===== config.mk =====
export PLATFORM = ihp-sg13g2
export DESIGN_NAME = voice_scheduler_flat
export DESIGN_NICKNAME = d
export VERILOG_FILES = /design/src/rtl/voice_scheduler_if.sv /design/src/rtl/voice_scheduler.sv /design/src/flat_wrapper.sv
export SDC_FILE = /design/constraint.sdc
export NUM_CORES = 1
export LEC_CHECK = 0
export BUFFER_PORTS_ARGS = -buffer_cell sg13g2_buf_4
export CORE_UTILIZATION = 65
export DETAILED_ROUTE_END_ITERATION = 12
export PLACE_DENSITY = 0.95
export SETUP_SLACK_MARGIN = 0.02
export SLEW_MARGIN = 5
export SYNTH_ARGS = -nofsm -noshare
export SYNTH_HDL_FRONTEND = slang
export SYNTH_SLANG_ARGS = --single-unit

===== constraint.sdc =====
create_clock -name clk_in -period 4.67 [get_ports clk_in]
set_clock_uncertainty 0.2 [all_clocks]
set_input_delay 0.934 -clock clk_in [delete_from_list [all_inputs] [get_ports clk_in]]
set_output_delay 0.934 -clock clk_in [all_outputs]
set_load 0.02 [all_outputs]

===== src/rtl/voice_scheduler_if.sv =====
// Shared sample-BRAM read port and mixed-sample output of the voice scheduler.
interface voice_scheduler_if #(
  parameter int NOTE_WIDTH   = 4,
  parameter int ADDR_WIDTH   = 13,
  parameter int SAMPLE_WIDTH = 16,
  parameter int MIX_WIDTH    = 18
);
  logic [NOTE_WIDTH+ADDR_WIDTH-1:0] rd_addr_out;
  logic [SAMPLE_WIDTH-1:0]          rd_data_in;
  logic [MIX_WIDTH-1:0]             mix_out;
  logic                             mix_valid_out;

  modport master (output rd_addr_out, mix_out, mix_valid_out, input rd_data_in);
  modport slave  (input rd_addr_out, mix_out, mix_valid_out, output rd_data_in);
endinterface


===== src/rtl/voice_scheduler.sv =====
// Polyphonic voice allocator, shared-BRAM read scheduler and mixer, one frame per sample_tick.
// Define VOICE_STEAL_EN to let a press with all voices busy steal a voice round-robin.
//
// state  | meaning
// S_IDLE | waiting for sample_tick
// S_SCAN | one key per cycle: allocate on press, free on release
// S_READ | one voice per cycle drives the BRAM address
// S_WAIT | drain the BRAM latency into the accumulator
// S_DONE | mix_out holds the frame sum, mix_valid_out pulses
module voice_scheduler #(
  parameter int NUM_KEYS     = 12,
  parameter int NUM_VOICES   = 4,
  parameter int NOTE_WIDTH   = 4,
  parameter int ADDR_WIDTH   = 13,
  parameter int SAMPLE_WIDTH = 16,
  parameter int BRAM_LATENCY = 2
) (
  input  logic                  clk_in,
  input  logic                  rst_in,
  input  logic [NUM_KEYS-1:0]   touch_status_in,
  input  logic                  sample_tick,
  voice_scheduler_if.master     bus,
  output logic [NUM_VOICES-1:0] voice_active_out,
  output logic                  busy_out
);
  localparam int MIX_W = SAMPLE_WIDTH + $clog2(NUM_VOICES);
  localparam int CW    = $clog2(NUM_KEYS + NUM_VOICES + BRAM_LATENCY);
  localparam int KIW   = $clog2(NUM_KEYS);
  localparam int VIW   = $clog2(NUM_VOICES);

  typedef enum logic [2:0] {S_IDLE, S_SCAN, S_READ, S_WAIT, S_DONE} state_t;

  state_t                  state, state_nx;
  logic [CW-1:0]           cnt, cnt_nx;
  logic [NUM_KEYS-1:0]     snap, prev;
  logic [NUM_VOICES-1:0]   active;
  logic [NOTE_WIDTH-1:0]   note  [NUM_VOICES];
  logic [ADDR_WIDTH-1:0]   phase [NUM_VOICES];
  logic [BRAM_LATENCY-1:0] tag;
  logic [MIX_W-1:0]        acc, acc_nx, mix;
  logic [KIW-1:0]          key_idx;
  logic [VIW-1:0]          rv, free_idx;
  logic                    free_found, read_hit, key_rise, key_fall;
`ifdef VOICE_STEAL_EN
  logic [VIW-1:0]          steal_ptr;
`endif

  always_ff @(posedge clk_in) begin
    if (rst_in) begin
      state <= S_IDLE;
      cnt   <= '0;
    end else begin
      state <= state_nx;
      cnt   <= cnt_nx;
    end
  end

  // Down-counter per phase; each phase ends on terminal count zero.
  always_comb begin
    state_nx = state;
    cnt_nx   = cnt - CW'(1);
    case (state)
      S_IDLE: begin
        cnt_nx = cnt;
        if (sample_tick) begin
          state_nx = S_SCAN;
          cnt_nx   = CW'(NUM_KEYS - 1);
        end
      end
      S_SCAN: if (cnt == '0) begin
        state_nx = S_READ;
        cnt_nx   = CW'(NUM_VOICES - 1);
      end
      S_READ: if (cnt == '0) begin
        state_nx = S_WAIT;
        cnt_nx   = CW'(BRAM_LATENCY - 1);
      end
      S_WAIT: if (cnt == '0) begin
        state_nx = S_DONE;
        cnt_nx   = '0;
      end
      S_DONE: begin
        state_nx = S_IDLE;
        cnt_nx   = '0;
      end
      default: begin
        state_nx = S_IDLE;
        cnt_nx   = '0;
      end
    endcase
  end

  always_comb begin
    free_found = 1'b0;
    free_idx   = '0;
    for (int v = NUM_VOICES - 1; v >= 0; v--) begin
      if (!active[v]) begin
        free_found = 1'b1;
        free_idx   = VIW'(v);
      end
    end
  end

  assign key_idx  = KIW'(CW'(NUM_KEYS - 1) - cnt);
  assign rv       = VIW'(CW'(NUM_VOICES - 1) - cnt);
  assign key_rise = snap[key_idx] & ~prev[key_idx];
  assign key_fall = ~snap[key_idx] & prev[key_idx];
  assign read_hit = (state == S_READ) && active[rv];
  assign acc_nx   = acc + (tag[BRAM_LATENCY-1] ?
                    {{(MIX_W-SAMPLE_WIDTH){bus.rd_data_in[SAMPLE_WIDTH-1]}}, bus.rd_data_in} :
                    MIX_W'(0));

  assign bus.rd_addr_out   = read_hit ? {note[rv], phase[rv]} : '0;
  assign bus.mix_out       = mix;
  assign bus.mix_valid_out = (state == S_DONE);
  assign voice_active_out  = active;
  assign busy_out          = (state != S_IDLE);

  always_ff @(posedge clk_in) begin
    if (rst_in) begin
      snap   <= '0;
      prev   <= '0;
      active <= '0;
      tag    <= '0;
      acc    <= '0;
      mix    <= '0;
      for (int v = 0; v < NUM_VOICES; v++) begin
        note[v]  <= '0;
        phase[v] <= '0;
      end
`ifdef VOICE_STEAL_EN
      steal_ptr <= '0;
`endif
    end else begin
      tag <= (tag << 1) | BRAM_LATENCY'(read_hit);
      acc <= acc_nx;
      case (state)
        S_IDLE: if (sample_tick) begin
          snap <= touch_status_in;
          acc  <= '0;
        end
        S_SCAN: begin
          prev[key_idx] <= snap[key_idx];
          if (key_rise) begin
            if (free_found) begin
              active[free_idx] <= 1'b1;
              note[free_idx]   <= NOTE_WIDTH'(key_idx);
              phase[free_idx]  <= '0;
            end
`ifdef VOICE_STEAL_EN
            else begin
              note[steal_ptr]  <= NOTE_WIDTH'(key_idx);
              phase[steal_ptr] <= '0;
              steal_ptr <= (steal_ptr == VIW'(NUM_VOICES - 1)) ? '0 : steal_ptr + VIW'(1);
            end
`endif
          end
          if (key_fall) begin
            for (int v = 0; v < NUM_VOICES; v++) begin
              if (active[v] && note[v] == NOTE_WIDTH'(key_idx)) active[v] <= 1'b0;
            end
          end
        end
        S_READ: if (read_hit) phase[rv] <= phase[rv] + ADDR_WIDTH'(1);
        S_WAIT: if (cnt == '0) mix <= acc_nx;
        default: ;
      endcase
    end
  end
endmodule

===== src/flat_wrapper.sv =====
// flat-port wrapper written by rule: the top's interface ports become plain ports
module voice_scheduler_flat 
#(
  parameter int NUM_KEYS     = 12,
  parameter int NUM_VOICES   = 4,
  parameter int NOTE_WIDTH   = 4,
  parameter int ADDR_WIDTH   = 13,
  parameter int SAMPLE_WIDTH = 16,
  parameter int BRAM_LATENCY = 2
)
  (clk_in, rst_in, touch_status_in, sample_tick, voice_active_out, busy_out, bus_rd_addr_out, bus_mix_out, bus_mix_valid_out, bus_rd_data_in);
  voice_scheduler_if #(.NOTE_WIDTH(NOTE_WIDTH), .ADDR_WIDTH(ADDR_WIDTH), .SAMPLE_WIDTH(SAMPLE_WIDTH)) bus_i ();
  input  logic clk_in;
  input  logic rst_in;
  input  logic [NUM_KEYS-1:0] touch_status_in;
  input  logic sample_tick;
  output logic [NUM_VOICES-1:0] voice_active_out;
  output logic busy_out;
  output wire logic [$bits(bus_i.rd_addr_out)-1:0] bus_rd_addr_out;
  output wire logic [$bits(bus_i.mix_out)-1:0] bus_mix_out;
  output wire logic [$bits(bus_i.mix_valid_out)-1:0] bus_mix_valid_out;
  input wire logic [$bits(bus_i.rd_data_in)-1:0] bus_rd_data_in;
  assign bus_rd_addr_out = bus_i.rd_addr_out;
  assign bus_mix_out = bus_i.mix_out;
  assign bus_mix_valid_out = bus_i.mix_valid_out;
  assign bus_i.rd_data_in = bus_rd_data_in;
  voice_scheduler #(.NUM_KEYS(NUM_KEYS), .NUM_VOICES(NUM_VOICES), .NOTE_WIDTH(NOTE_WIDTH), .ADDR_WIDTH(ADDR_WIDTH), .SAMPLE_WIDTH(SAMPLE_WIDTH), .BRAM_LATENCY(BRAM_LATENCY)) u_core (.clk_in(clk_in), .rst_in(rst_in), .touch_status_in(touch_status_in), .sample_tick(sample_tick), .bus(bus_i), .voice_active_out(voice_active_out), .busy_out(busy_out));
endmodule

# After elaboration in Yosys (flattened, before gate mapping)
# Memory sizes are Yosys's and may differ from the RTL's.
# Index checks and enable logic that the tools add are counted.
[totals]
mem_count = 2
ramBits = 68
latch_bits = 0
mem_bits_ro = 0
elab_cells = 114
ff_bits = 74
[memory_table]
columns = ["memory", "depth", "word_bits", "read_ports", "rd_clocked_by_memory_dff", "write_ports", "line", "text"]
rows = [
  ["u_core.phase", 4, 13, 1, 0, 4, "voice_scheduler.sv:38", "logic [ADDR_WIDTH-1:0] phase [NUM_VOICES];"],
  ["u_core.note", 4, 4, 5, 0, 4, "voice_scheduler.sv:37", "logic [NOTE_WIDTH-1:0] note [NUM_VOICES];"],
]
[op_classes]
reduce_logical = 16
muxes = 60
n_bitwise = 6
n_div = 0
n_shift = 0
multipliers = 0
eq_ne = 12
add_sub_neg = 5
magnitude_cmp = 5
[op_table]
columns = ["op", "count"]
rows = [
  ["$mux W18", 3],
  ["$mux W1", 27],
  ["$mux W13", 2],
  ["$reduce_or A13 Y1", 2],
  ["$mux W5", 4],
  ["$pmux W5 S4", 1],
  ["$add A18 B18 Y18", 1],
  ["$mux W17", 1],
  ["$eq A4 B4 Y1", 4],
  ["$mux W4", 4],
  ["$mux W2", 7],
  ["$add A13 B1 Y13 const B", 1],
  ["$bwmux W12", 1],
  ["$mux W3", 4],
  ["$pmux W3 S4", 1],
  ["$bmux W1 S4", 2],
  ["$logic_and A1 B1 Y1", 7],
  ["$eq A3 B2 Y1 const B", 2],
  ["$lt A2 B3 Y1 const B", 2],
  ["$ne A2 B1 Y1 const B", 3],
  ["$logic_not A5 Y1", 1],
  ["$lt A4 B5 Y1 const B", 1],
  ["$sub A5 B1 Y5 const B", 1],
  ["$demux W1 S4", 1],
  ["other kinds (18)", 21],
]

# Depth between registers and ports, before layout
# Gate-level depths: netlist of run 1.
[depth]
ltp_word = 13
mapped_depth = 15
mapped_depth_nobuf = 10

# Worst setup path after synthesis of run 1
# OpenSTA, ideal clock, no wires.
[synth_path]
kind = "input-to-reg"
startpoint = "input bus_rd_data_in[0]"
endpoint = "register u_core.acc[17]"
t_required_ns = 4.343
arrival_ns = 2.379
setup_ns = 0.127
path_slack_ns = 1.964
stages = 12
n_path_buf = 2
path_cell_list = "a21o_1 > a221oi_1 > buf_2 > o21ai_1 > buf_4 > a221oi_1 > or2_2 > nand2b_1 > a221oi_1 > nand2_2 > and3_1 > nor3_2"
[synth_via]
elab_chain_cells = 4
[synth_rtl]
columns = ["item", "line", "text"]
rows = [
  ["start: declaration", "flat_wrapper.sv:22", "input wire logic [$bits(bus_i.rd_data_in)-1:0] bus_rd_data_in;"],
  ["$mux W18 (*)", "voice_scheduler.sv:109", "assign acc_nx = acc + (tag[BRAM_LATENCY-1] ?"],
  ["$add A18 B18 Y18 (*)", "voice_scheduler.sv:109", ""],
  ["$mux W18", "voice_scheduler.sv:138", "S_IDLE: if (sample_tick) begin"],
  ["$mux W18 (*)", "voice_scheduler.sv:137", "case (state)"],
  ["end signal: assignment", "voice_scheduler.sv:136", "acc <= acc_nx;"],
  ["end: declaration", "voice_scheduler.sv:40", "logic [MIX_W-1:0] acc, acc_nx, mix;"],
]
# Mark *: on every way between the ends. The rest lies on a longest branch, timed or not.
# A chain may end at the register's enable or synchronous reset.

==> results.txt, run 1 <==
- Across all register-to-register paths, the minimum setup slack is 1.24 ns.
- # Taps: 0
- IR analysis of the VDD net gives a maximum drop of 4.14 mV.
- For this run, the detailed router's first-pass iteration total came to 5.
- Transition time of the tightest slew-check pin: 0.737 ns
- The hold violation count in the final report was 0.
* Share of the cycle needed by the critical path after routing: 0.735
* Unrepaired setup endpoints after global routing: false
* Static Leakage: 431 nW
- Root buf cell: sg13g2_buf_8
- Maximum number of pins on one net before global-route repair: 17
- Maximum net fanout on the critical path: 8
- The critical path in this run is classified as flop to flop.
- The first global-routing pass estimated 57,500 microns of wire.
- For this run, the leading register cell type out of synthesis is sg13g2_dfrbpq_1.
* Width of the die: 188 microns
- The worst register-to-register path has a depth of 15.
* Last weighted congestion value of the routability-driven placer: 0.516
- The die covers 35,400 sq um.
- Max cap viols: 0
- Measured along the y axis, the die boundary spans 188 microns.
* Arrival time at the worst endpoint: 3.47 ns
- Worst Hold Class: flop to flop
* Placement Rows: 40
* Wire per inst: 30.7 microns
- Clk sink count: 142
- For this run, the total global-route usage over all layers was measured as 0.140.
* Clock tree from TritonCTS: done
- A synthesized cell averages 16.0 sq um.
- The sequential cells in the finished layout cover a total of 6960 sq um.
- # DRC: 0
- Final sum of negative setup slack: 0 ns
- Multi-input gate area: 7410 sq um
- The final-report max-slew violation count is 0.
- The initial antenna violation count came to 0.
- Sequential area share after synthesis: 0.456
* Synthesized cell area: 15,200 sq um
* Placeable core region: 23,100 sq um
- Gate count after technology mapping: 951
- Required time of the worst setup path: 4.71 ns
- Residual antenna-violating net count after detailed routing: 0
- Wire length reported by the detailed router: 37,300 microns
- Layout Cells excl Fill: 1,215
- Total of cells resized after clock tree synthesis: 0
* Fraction of final layout cells sized beyond drive strength 1: 0.105
- STA classifies the critical path endpoint as a flop.
- Placed Cells incl. Taps: 1,152
- 72 I/O pins were placed.
- The area growth from synthesis to layout is 22.0%.
- Port buffering added 71 buffers.
- The max-fanout violation count was 1.
* Via count of the first global-routing pass: 8,074
* Warnings, synthesis: 1
- After the first detailed-routing iteration, the DRC count stood at 1,006.
- Hold repair after CTS inserted 0 buffers.
- After detailed routing, the number of vias per cell comes to 6.95.
- Detailed placement finished with a half-perimeter wire length of 22,700 microns.
- Hold timing on the final database bottoms out at a slack of 0.0574 ns.
- Via count: 8,448
- Timing would allow up to 0.291 GHz.
- Layout Utilization: 0.806
* Startpoint kind of the worst setup timing path: flop
- Counting I/O delays and the setup requirement, the final critical path takes 3.43 ns.
* Count of final setup violators: 0
- TritonCTS created 49 clock buffers.
- Number of H-tree branching levels: 5
- Post-CTS setup repair buffer count: 0
- Insertion delay of the later-clocked pin in the worst-skew pair: 0.38 ns
- At the end of the flow, the number of nets in the layout was 1,234.
- Starting density of the core: 0.661
- PD cells: 199 nW/um^2
- Number of register bits inferred by synthesis: 142
- The number of different library cells used by synthesis comes to 38.
- Worst slack, placed: 1.44 ns
* # fillers: 783
- 0 antenna diodes ended up in the layout.
- CTS Buffer Depth: 3
- The flow ran to the end, but the final reports show violations.
- The final reports fail on max-fanout violations.
- Along the worst hold path, the cell count comes to 1.
- Grt ovf: 0
- Measured against its own limit, the worst slew margin works out to 0.706.
- Once routing completed, OpenROAD measured the worst setup slack at 1.24 ns.
- Clock-pin slew was measured on the worst setup and hold paths at 0.03 ns.
==> per-stage QoR <==
step,area [sq um],total power [mW]
floorplan,16300,2.10
global placement,17000,2.17
detailed placement,17000,2.18
CTS,18600,3.68
global route,18600,3.78
finish,18600,3.69
==> path summary, 6_finish.rpt <==
check                start             endpoint
min          u_core.tag[0]        u_core.tag[1]
max reg2reg  u_core.cnt[0]  u_core.phase[0][10]
min reg2reg  u_core.tag[0]        u_core.tag[1]
max          u_core.cnt[0]  u_core.phase[0][10]
==> cell usage after synthesis, types with 10 or more instances <==
cell type        instances  area share
sg13g2_a21o_1           12       0.010
sg13g2_a21oi_1          72       0.043
sg13g2_and2_1           27       0.016
sg13g2_buf_1            48       0.023
sg13g2_buf_2            14      0.0083
sg13g2_buf_4            10      0.0095
sg13g2_dfrbpq_1        142        0.46
sg13g2_inv_1            19      0.0068
sg13g2_mux2_1           19       0.023
sg13g2_mux4_1           24       0.060
sg13g2_nand2_1         172       0.082
sg13g2_nand3_1          52       0.031
sg13g2_nor2_1           82       0.039
sg13g2_nor2b_1          24       0.014
sg13g2_nor3_1           20       0.012
sg13g2_o21ai_1          76       0.045
sg13g2_xnor2_1          26       0.025
sg13g2_xor2_1           26       0.025
==> state kept, by name, indices dropped and copies added (netlist names) <==
register                 count
u_core.phase                52
u_core.acc                  18
u_core.bus.mix_out          18
u_core.note                 16
u_core.prev                 12
u_core.snap                 12
u_core.cnt                   5
u_core.voice_active_out      4
u_core.state                 3
u_core.tag                   2
==> power by group <==
part | internal, mW | switching [mW] | total, mW
Clock | 1.02 | 0.477 | 1.50
Combinational | 0.228 | 0.249 | 0.478
Sequential | 1.70 | 0.0194 | 1.72
Total | 2.95 | 0.745 | 3.69
==> logic make-up (layout without fill, tap and decap cells) <==
kind of cell           count (synthesis)  in the layout  synth area share
AO/OA/AOI/OAI                        176            176             0.112
XOR/XNOR                              52             52            0.0495
buffers and inverters                 98            221            0.0572
flip-flops                           142            142             0.456
multiplexers                          43             43            0.0826
other                                  1            142          0.000476
AND/OR/NAND/NOR                      439            439             0.242
==> critical path, stage by stage, from the launching register on <==
cell             delay, ns
sg13g2_dfrbpq_1       0.22
sg13g2_buf_1          0.20
sg13g2_buf_1          0.33
sg13g2_mux4_1         0.24
sg13g2_and2_1         0.09
sg13g2_a21oi_1        0.04
sg13g2_o21ai_1        0.16
sg13g2_nand3_1        0.25
sg13g2_nor2_1         0.24
sg13g2_inv_1          0.10
sg13g2_o21ai_1        0.35
sg13g2_buf_1          0.28
sg13g2_buf_1          0.24
sg13g2_buf_1          0.20
sg13g2_nand2_1        0.10
sg13g2_o21ai_1        0.05
==> routing by layer <==
layer / GRT usage / vias up / wire length, microns
Metal4: 0.0221 / 23 / 4580
Metal1: - / 3764 / -
Metal2: 0.378 / 3957 / 18100
Metal5: 0 / - / 99
Metal3: 0.186 / 704 / 14500
==> area by class of cell <==
type | count | area share
timing repair buffer | 138 | 0.0815
clock inverter | 14 | 0.00410
inverter | 20 | 0.00595
tie | 142 | 0.0554
multi-input combinational | 710 | 0.398
clock buffer | 49 | 0.0809
sequential | 142 | 0.374
==> cells in the final DEF (no fill, tap or decap), types with 26 or more instances in the layout <==
cell / n
sg13g2_nand3_1: 52
sg13g2_buf_4: 71
sg13g2_nand2_1: 172
sg13g2_o21ai_1: 76
sg13g2_and2_1: 27
sg13g2_tiehi: 142
sg13g2_dfrbpq_1: 142
sg13g2_xnor2_1: 26
sg13g2_inv_1: 33
sg13g2_buf_1: 67
sg13g2_buf_8: 33
sg13g2_a21oi_1: 72
sg13g2_xor2_1: 26
sg13g2_nor2_1: 82
(Power assumes the default switching activity.)
==> run 2: changes to the inputs <==
- ABC_AREA: default -> 1
- CORE_UTILIZATION: 65 -> 54
- PLACE_DENSITY: 0.95 -> 0.88
- clock period: 4.67 -> 2.8 ns (I/O delays scaled with it)
==> results.txt, run 2 <==
* Clock tree from TritonCTS: done
* Wire length reported by the detailed router: 27,200 microns
- From synthesis to final layout, the design area changed by 27.6%.
* DPL Wire Length: 20,100 microns
- Leading area contributor after synthesis: sg13g2_dfrbpq_1
* TritonCTS buffer count: 49
* Placement Rows: 41
* # port buffers: 71
* Via count: 7,010
- Residual antenna-violating net count after detailed routing: 0
- Final sum of negative setup slack: 0 ns
- Entering global routing, the biggest net connects 17 pins.
- Leaving out fill and tap cells, the most frequent cells in the layout are sg13g2_tiehi (142), sg13g2_dfrbpq_1 (140), sg13g2_inv_1 (131), sg13g2_o21ai_1 (122), sg13g2_nand2_1 (106).
- Once placement completed, the tool counted placed cells totaling 1,134.
- The most used flip-flop cell after synthesis is sg13g2_dfrbpq_1.
- The routed design could run at a clock period as short as 2.59 ns.
- Last weighted congestion value of the routability-driven placer: 0.483
- Register with the most flip-flops: u_core.phase
* Starting density of the core: 0.555
- The first global-routing pass estimated 42,900 microns of wire.
- From bottom edge to top edge, the die measures 194 microns.
- Via count of the first global-routing pass: 6,823
* Clk slew on worst S/H paths: 0.02 ns
- Relative slew margins: 0.839
- # Taps: 0
- Unrepaired setup endpoints after global routing: false
- Before antenna repair, the detailed router went through 6 iterations.
- Largest register FFs: 52
* Vias per std cell: 5.83
- Share of the cycle needed by the critical path after routing: 0.925
- Clk sink count: 142
* Worst path max stage delay: 0.24 ns
- In the routed design, unresolved DRC markers number 0.
- On the critical path the largest part of the delay comes from buffers and inverters.
- The critical path contains buffers and inverters numbering 7 combined.
* Outcome: complete, but fails checks
* Width of the die: 194 microns
* Transition time of the tightest slew-check pin: 0.404 ns
- Number of register bits inferred by synthesis: 142
- Post-place instance area: 15,700 sq um
- Fraction of final layout cells sized beyond drive strength 1: 0.140
- Die ar.: 37,500 sq um
- Worst Slack Setup Final: 0.209 ns
- Worst Hold Class: flop to flop
- Maximum net fanout on the critical path: 8
- IR analysis of the VDD net gives a maximum drop of 4.91 mV.
- GRT Total Usage: 0.0974
* Gate count after technology mapping: 903
* Share of Yosys cell area claimed by the top area cell type: 0.512
* Area of all placed cells without fillers: 17,300 sq um
* Max-fanout violation count: 1
* CTS Buffer Depth: 3
* Final hold violation count: 0
* Worst slack, placed: 0.0604 ns
* Diode count: 0
- Max cap viols: 0
- Warnings, synthesis: 1
* Number of max-slew violations in the final report: 0
- Wire per inst: 22.6 microns
- Antenna violations before repair: 0
* Synthesized cell area: 13,600 sq um
- Startpoint kind of the worst setup timing path: flop
- Traced cell by cell, the critical path runs through inv_2 > nor2_2 > buf_2 > buf_1 > a22oi_1 > a21oi_1 > inv_2 > buf_1 > buf_2 > nor2_1 > buf_4.
* Count of distinct cell types in the synthesized netlist: 33
- In this run the count of I/O pins placed on the die edge is 72.
- Among all stages on the critical path, the largest delay is contributed by sg13g2_dfrbpq_2.
- Largest cells by area after synthesis: sg13g2_dfrbpq_1 (51%), sg13g2_o21ai_1 (8.2%), sg13g2_nand2_1 (5.7%)
* Most common cell after layout, fill and taps aside: sg13g2_tiehi
- Violated checks: max-fanout violations
- Mean Syn Cell Area: 15.0 sq um
* Arrival time at the worst endpoint: 1.83 ns
* Root buf cell: sg13g2_buf_8
- Timing would allow up to 0.386 GHz.
- The finished layout holds 1,203 standard cells, fillers aside.
* Static Leakage: 569 nW
- Data on the critical path is required at its endpoint by 2.04 ns.
- Insertion delay of the later-clocked pin in the worst-skew pair: 0.37 ns
* Most frequent cells after synthesis: sg13g2_dfrbpq_1 (142), sg13g2_o21ai_1 (122), sg13g2_inv_1 (118)
* Endpoint class of the critical path: output port
* Crit path kind: flop to output port
- Net count, final: 1,222
- Count of final setup violators: 0
- In this run, the number of DRC markers left after iteration 0 of detailed routing was 519.
- Summed over all layers, the global routing overflow is 0.
- Number of H-tree branching levels: 5
* PD cells: 381 nW/um^2
- Placeable core region: 24,500 sq um
- Sequential area share after synthesis: 0.512
- Most numerous cell in the Yosys netlist: sg13g2_dfrbpq_1
## run 2: changes by cell type in the layout (fill, tap and decap cells not counted), moves of 14 or more
| cell | change |
|---|---|
| sg13g2_inv_1 | +98 |
| sg13g2_xor2_1 | -17 |
| sg13g2_o21ai_1 | +46 |
| sg13g2_a22oi_1 | +30 |
| sg13g2_mux4_1 | -24 |
| sg13g2_and2_1 | -21 |
| sg13g2_nand3_1 | -23 |
| sg13g2_nand2_1 | -66 |
| sg13g2_nand2_2 | +14 |
## run 2: metal layers
| metal | up-vias | GRT usage | part of all wire | routed length, microns |
|---|---|---|---|---|
| Metal5 | - | 0 | 0.00073 | 20 |
| Metal4 | 6 | 0.00154 | 0.058 | 1570 |
| Metal3 | 307 | 0.141 | 0.41 | 11100 |
| Metal2 | 3143 | 0.259 | 0.53 | 14600 |
| Metal1 | 3554 | - | - | - |
## run 2: cell families after synthesis
kind of cell | Yosys count | synth area share
buf+inv | 164 | 0.0813
other cells | 1 | 0.000535
xor+xnor | 27 | 0.0289
flops | 142 | 0.512
mux | 8 | 0.0107
simple gates | 311 | 0.190
compound gates | 250 | 0.176
## run 2: worst paths after layout
check,startpoint,endpoint,slack [ns],cells past startpoint
hold / removal,u_core.tag[0],u_core.tag[1],0.08,1
setup reg to reg,u_core.tag[1],u_core.bus.mix_out[16],0.24,23
hold reg to reg,u_core.tag[0],u_core.tag[1],0.08,1
setup / recovery,u_core.cnt[1],bus_rd_addr_out[4],0.21,11
## run 2: through the flow
stage	total power [mW]	utilization	hold WS (ns)
final	6.59	0.708	0.0769
after global routing	6.84	0.708	0.0825
after CTS	6.55	0.706	0.0750
after detailed placement	4.10	0.641	0.0711
after global placement	4.08	0.641	0.0697
after floorplan	3.79	-	0.0464
## run 2: what timing repair did
action,CTS,global route
pin swaps,1,1
gates resized for setup,1,10
setup buffers,1,5
hold buffers,0,0
endpoints found under the setup margin,8,29
## run 2: layout make-up
class / instances / area, sq um
repair buffers: 135 / 1550
clock buffers: 49 / 1500
flip-flops and latches: 142 / 6960
multi-input cells: 596 / 5510
inverters: 125 / 699
clock inverters: 14 / 76.2
fillers: 1117 / 7140
tie cells: 142 / 1030
## run 2: power by group
part           switching [mW]  internal [mW]
clock network           0.725           1.71
registers              0.0968           2.98
logic                   0.735          0.350
total                    1.56           5.04
==> run 3: changes to the inputs <==
- ABC_AREA: 1 -> default
- CORE_UTILIZATION: 54 -> 55
- SLEW_MARGIN: 5 -> 20
==> results.txt, run 3 (synthesis results as in run 1) <==
* Final critical path time including I/O delays and setup: 2.58 ns
* Count of final setup violators: 0
* Arrival time at the worst endpoint: 1.82 ns
* Metal2 Wirelength: 15,900 microns
- The die is 201 microns tall.
- The later pin in the worst-skew pair is clocked with a latency of 0.37 ns.
- Worst Hold Class: flop to flop
- TritonCTS created 49 clock buffers.
* Routing usage on Metal4: 0.00397
- The worst-case IR drop observed on VDD is 3.55 mV.
* Endpoint class of the critical path: output port
* Vias per std cell: 6.07
* Register with the most flip-flops: u_core.phase
- The hold violation count in the final report came to 0.
- The finished layout holds 1,225 standard cells, fillers aside.
* # fillers: 1,199
- In this run the cell area measured after placement is 17,100 sq um.
- Dividing the detail-routed wire length by the instance count gives 24.2 microns.
* Number of H-tree branching levels: 5
- Starting density of the core: 0.565
* Transition time of the tightest slew-check pin: 0.551 ns
- The detail route stage leaves a number of antenna-violating nets equal to 0.
- The routed design uses 1620 microns of Metal4 wire.
- Hold WS: 0.0821 ns
- From synthesis to final layout, the design area changed by 22.9%.
- For this design, the CTS-stage hold fixing added 0 buffers.
* Metal2 track demand over resource in global routing: 0.261
- Most frequent cells in the layout: sg13g2_nand2_1 (172), sg13g2_tiehi (142), sg13g2_dfrbpq_1 (140), sg13g2_nor2_1 (82), sg13g2_o21ai_1 (76)
* DPL Wire Length: 21,700 microns
- Width of the die: 201 microns
* Drt first pass iters: 5
* Maximum net fanout on the critical path: 8
* Static Leakage: 647 nW
- Via count: 7,436
- Entering global routing, the biggest net connects 17 pins.
- Port buffering added 71 buffers.
- The worst pin sits at a relative slew slack of 0.780.
* Diode count: 0
- For the final routed database, the setup TNS stands at 0 ns.
- Clock tree synthesis selected as its root buffer the cell sg13g2_buf_8.
- Required time of the worst setup path: 2.04 ns
- # Taps: 0
* Max-fanout violation count: 1
* Violated checks: max-fanout violations
- Power spread over the standard cell area amounts to 325 nW/um^2.
- Summing all non-filler instances in the final layout gives an area of 18,700 sq um.
- Clk slew on worst S/H paths: 0.03 ns
* Unrepaired setup endpoints after global routing: false
- Clock tree from TritonCTS: done
* Metal3 demand-to-capacity share in global routing: 0.142
* Placeable core region: 27,000 sq um
* Share of the cycle needed by the critical path after routing: 0.921
- At the end of routability-driven placement, the weighted congestion stood at 0.502.
* Layout Utilization: 0.694
- Startpoint kind of the worst setup timing path: flop
* Grt ovf: 0
- Via count of the first global-routing pass: 7,277
- Placement Rows: 43
- Antenna violations before repair: 0
- Based on the critical path, the design can be clocked at up to 0.388 GHz.
* Fraction of final layout cells sized beyond drive strength 1: 0.112
- At the end of the flow, the number of nets in the layout was 1,244.
- GRT Total Usage: 0.0986
- Global-route wire length before repair: 47,000 microns
* Wire length reported by the detailed router: 29,700 microns
- Max cap viols: 0
- Leaving out fill and tap cells, the most frequent cell in the layout is sg13g2_nand2_1.
- In this run the most used layer during global routing was Metal2.
- Boundary Pins: 72
* Clk sink count: 142
- Largest register FFs: 52
- Detailed router's first-iteration violation count: 534
- After detailed placement, the design holds a cell count of 1,161.
* Metal3 WL: 12,100 microns
- Crit path kind: flop to output port
- Die ar.: 40,600 sq um
- Outcome: complete, but fails checks
- Number of max-slew violations in the final report: 0
- # DRC: 0
- The clock passes through at most 3 buffers.
[run 3: cell count changes in the layout (fill, tap and decap cells not counted), moves of 9 or more]
cell and delta:
sg13g2_xor2_1 +17, sg13g2_nor3_1 -13, sg13g2_o21ai_1 -46, sg13g2_buf_1 +15
sg13g2_nand2_1 +66, sg13g2_mux2_1 +11, sg13g2_inv_1 -98, sg13g2_a22oi_1 -30
sg13g2_nand2_2 -14, sg13g2_nand3_1 +23, sg13g2_a21o_1 +9, sg13g2_nor2_1 +10
sg13g2_and2_1 +21, sg13g2_mux4_1 +24
[run 3: layer usage]
metal	part of all wire	up-vias
Metal2	0.54	3349
Metal5	0.00020	-
Metal3	0.41	301
Metal1	-	3784
Metal4	0.055	2
[run 3: worst paths after layout]
kind                 startpoint                  end  slack (ns)  cells past startpoint
hold reg to reg   u_core.tag[0]        u_core.tag[1]        0.08                      1
setup / recovery  u_core.cnt[0]  bus_rd_addr_out[12]        0.22                      6
hold / removal    u_core.tag[0]        u_core.tag[1]        0.08                      1
setup reg to reg  u_core.cnt[1]   u_core.phase[0][3]        0.28                     11
[run 3: power breakdown]
| group | internal, mW | switching, mW |
|---|---|---|
| registers | 2.83 | 0.0461 |
| clock network | 1.71 | 0.737 |
| logic | 0.381 | 0.377 |
| total | 4.92 | 1.16 |
[run 3: worst max-delay path, cell delays in order (launching register included)]
cell and delay [ns]:
sg13g2_dfrbpq_2 0.29, sg13g2_buf_1 0.16, sg13g2_buf_1 0.21, sg13g2_buf_1 0.28, sg13g2_mux4_1 0.20, sg13g2_nor2b_1 0.16, sg13g2_buf_4 0.14
[run 3: final cells by class]
cell class / count / area [sq um] / area share
Clock buffer: 49 / 1500 / 0.0803
Clock inverter: 14 / 76.2 / 0.00407
Inverter: 20 / 111 / 0.00591
Multi-Input combinational cell: 710 / 7410 / 0.395
Sequential cell: 142 / 6960 / 0.372
Tie cell: 142 / 1030 / 0.0550
Timing Repair Buffer: 148 / 1640 / 0.0877
[run 3: timing repair]
item                                    4_1_cts  5_1_grt
resized for setup                             3        2
setup buffers                                 0        1
pin swaps                                     0        1
endpoints found under the setup margin        8        9
[run 3: metrics by stage]
step                      worst slack, ns  power (mW)
after CTS                          0.0457        6.08
after global placement              0.143        3.62
after global routing               0.0731        6.25
after floorplan                     0.468        3.51
final                               0.222        6.08
after detailed placement           0.0778        3.64
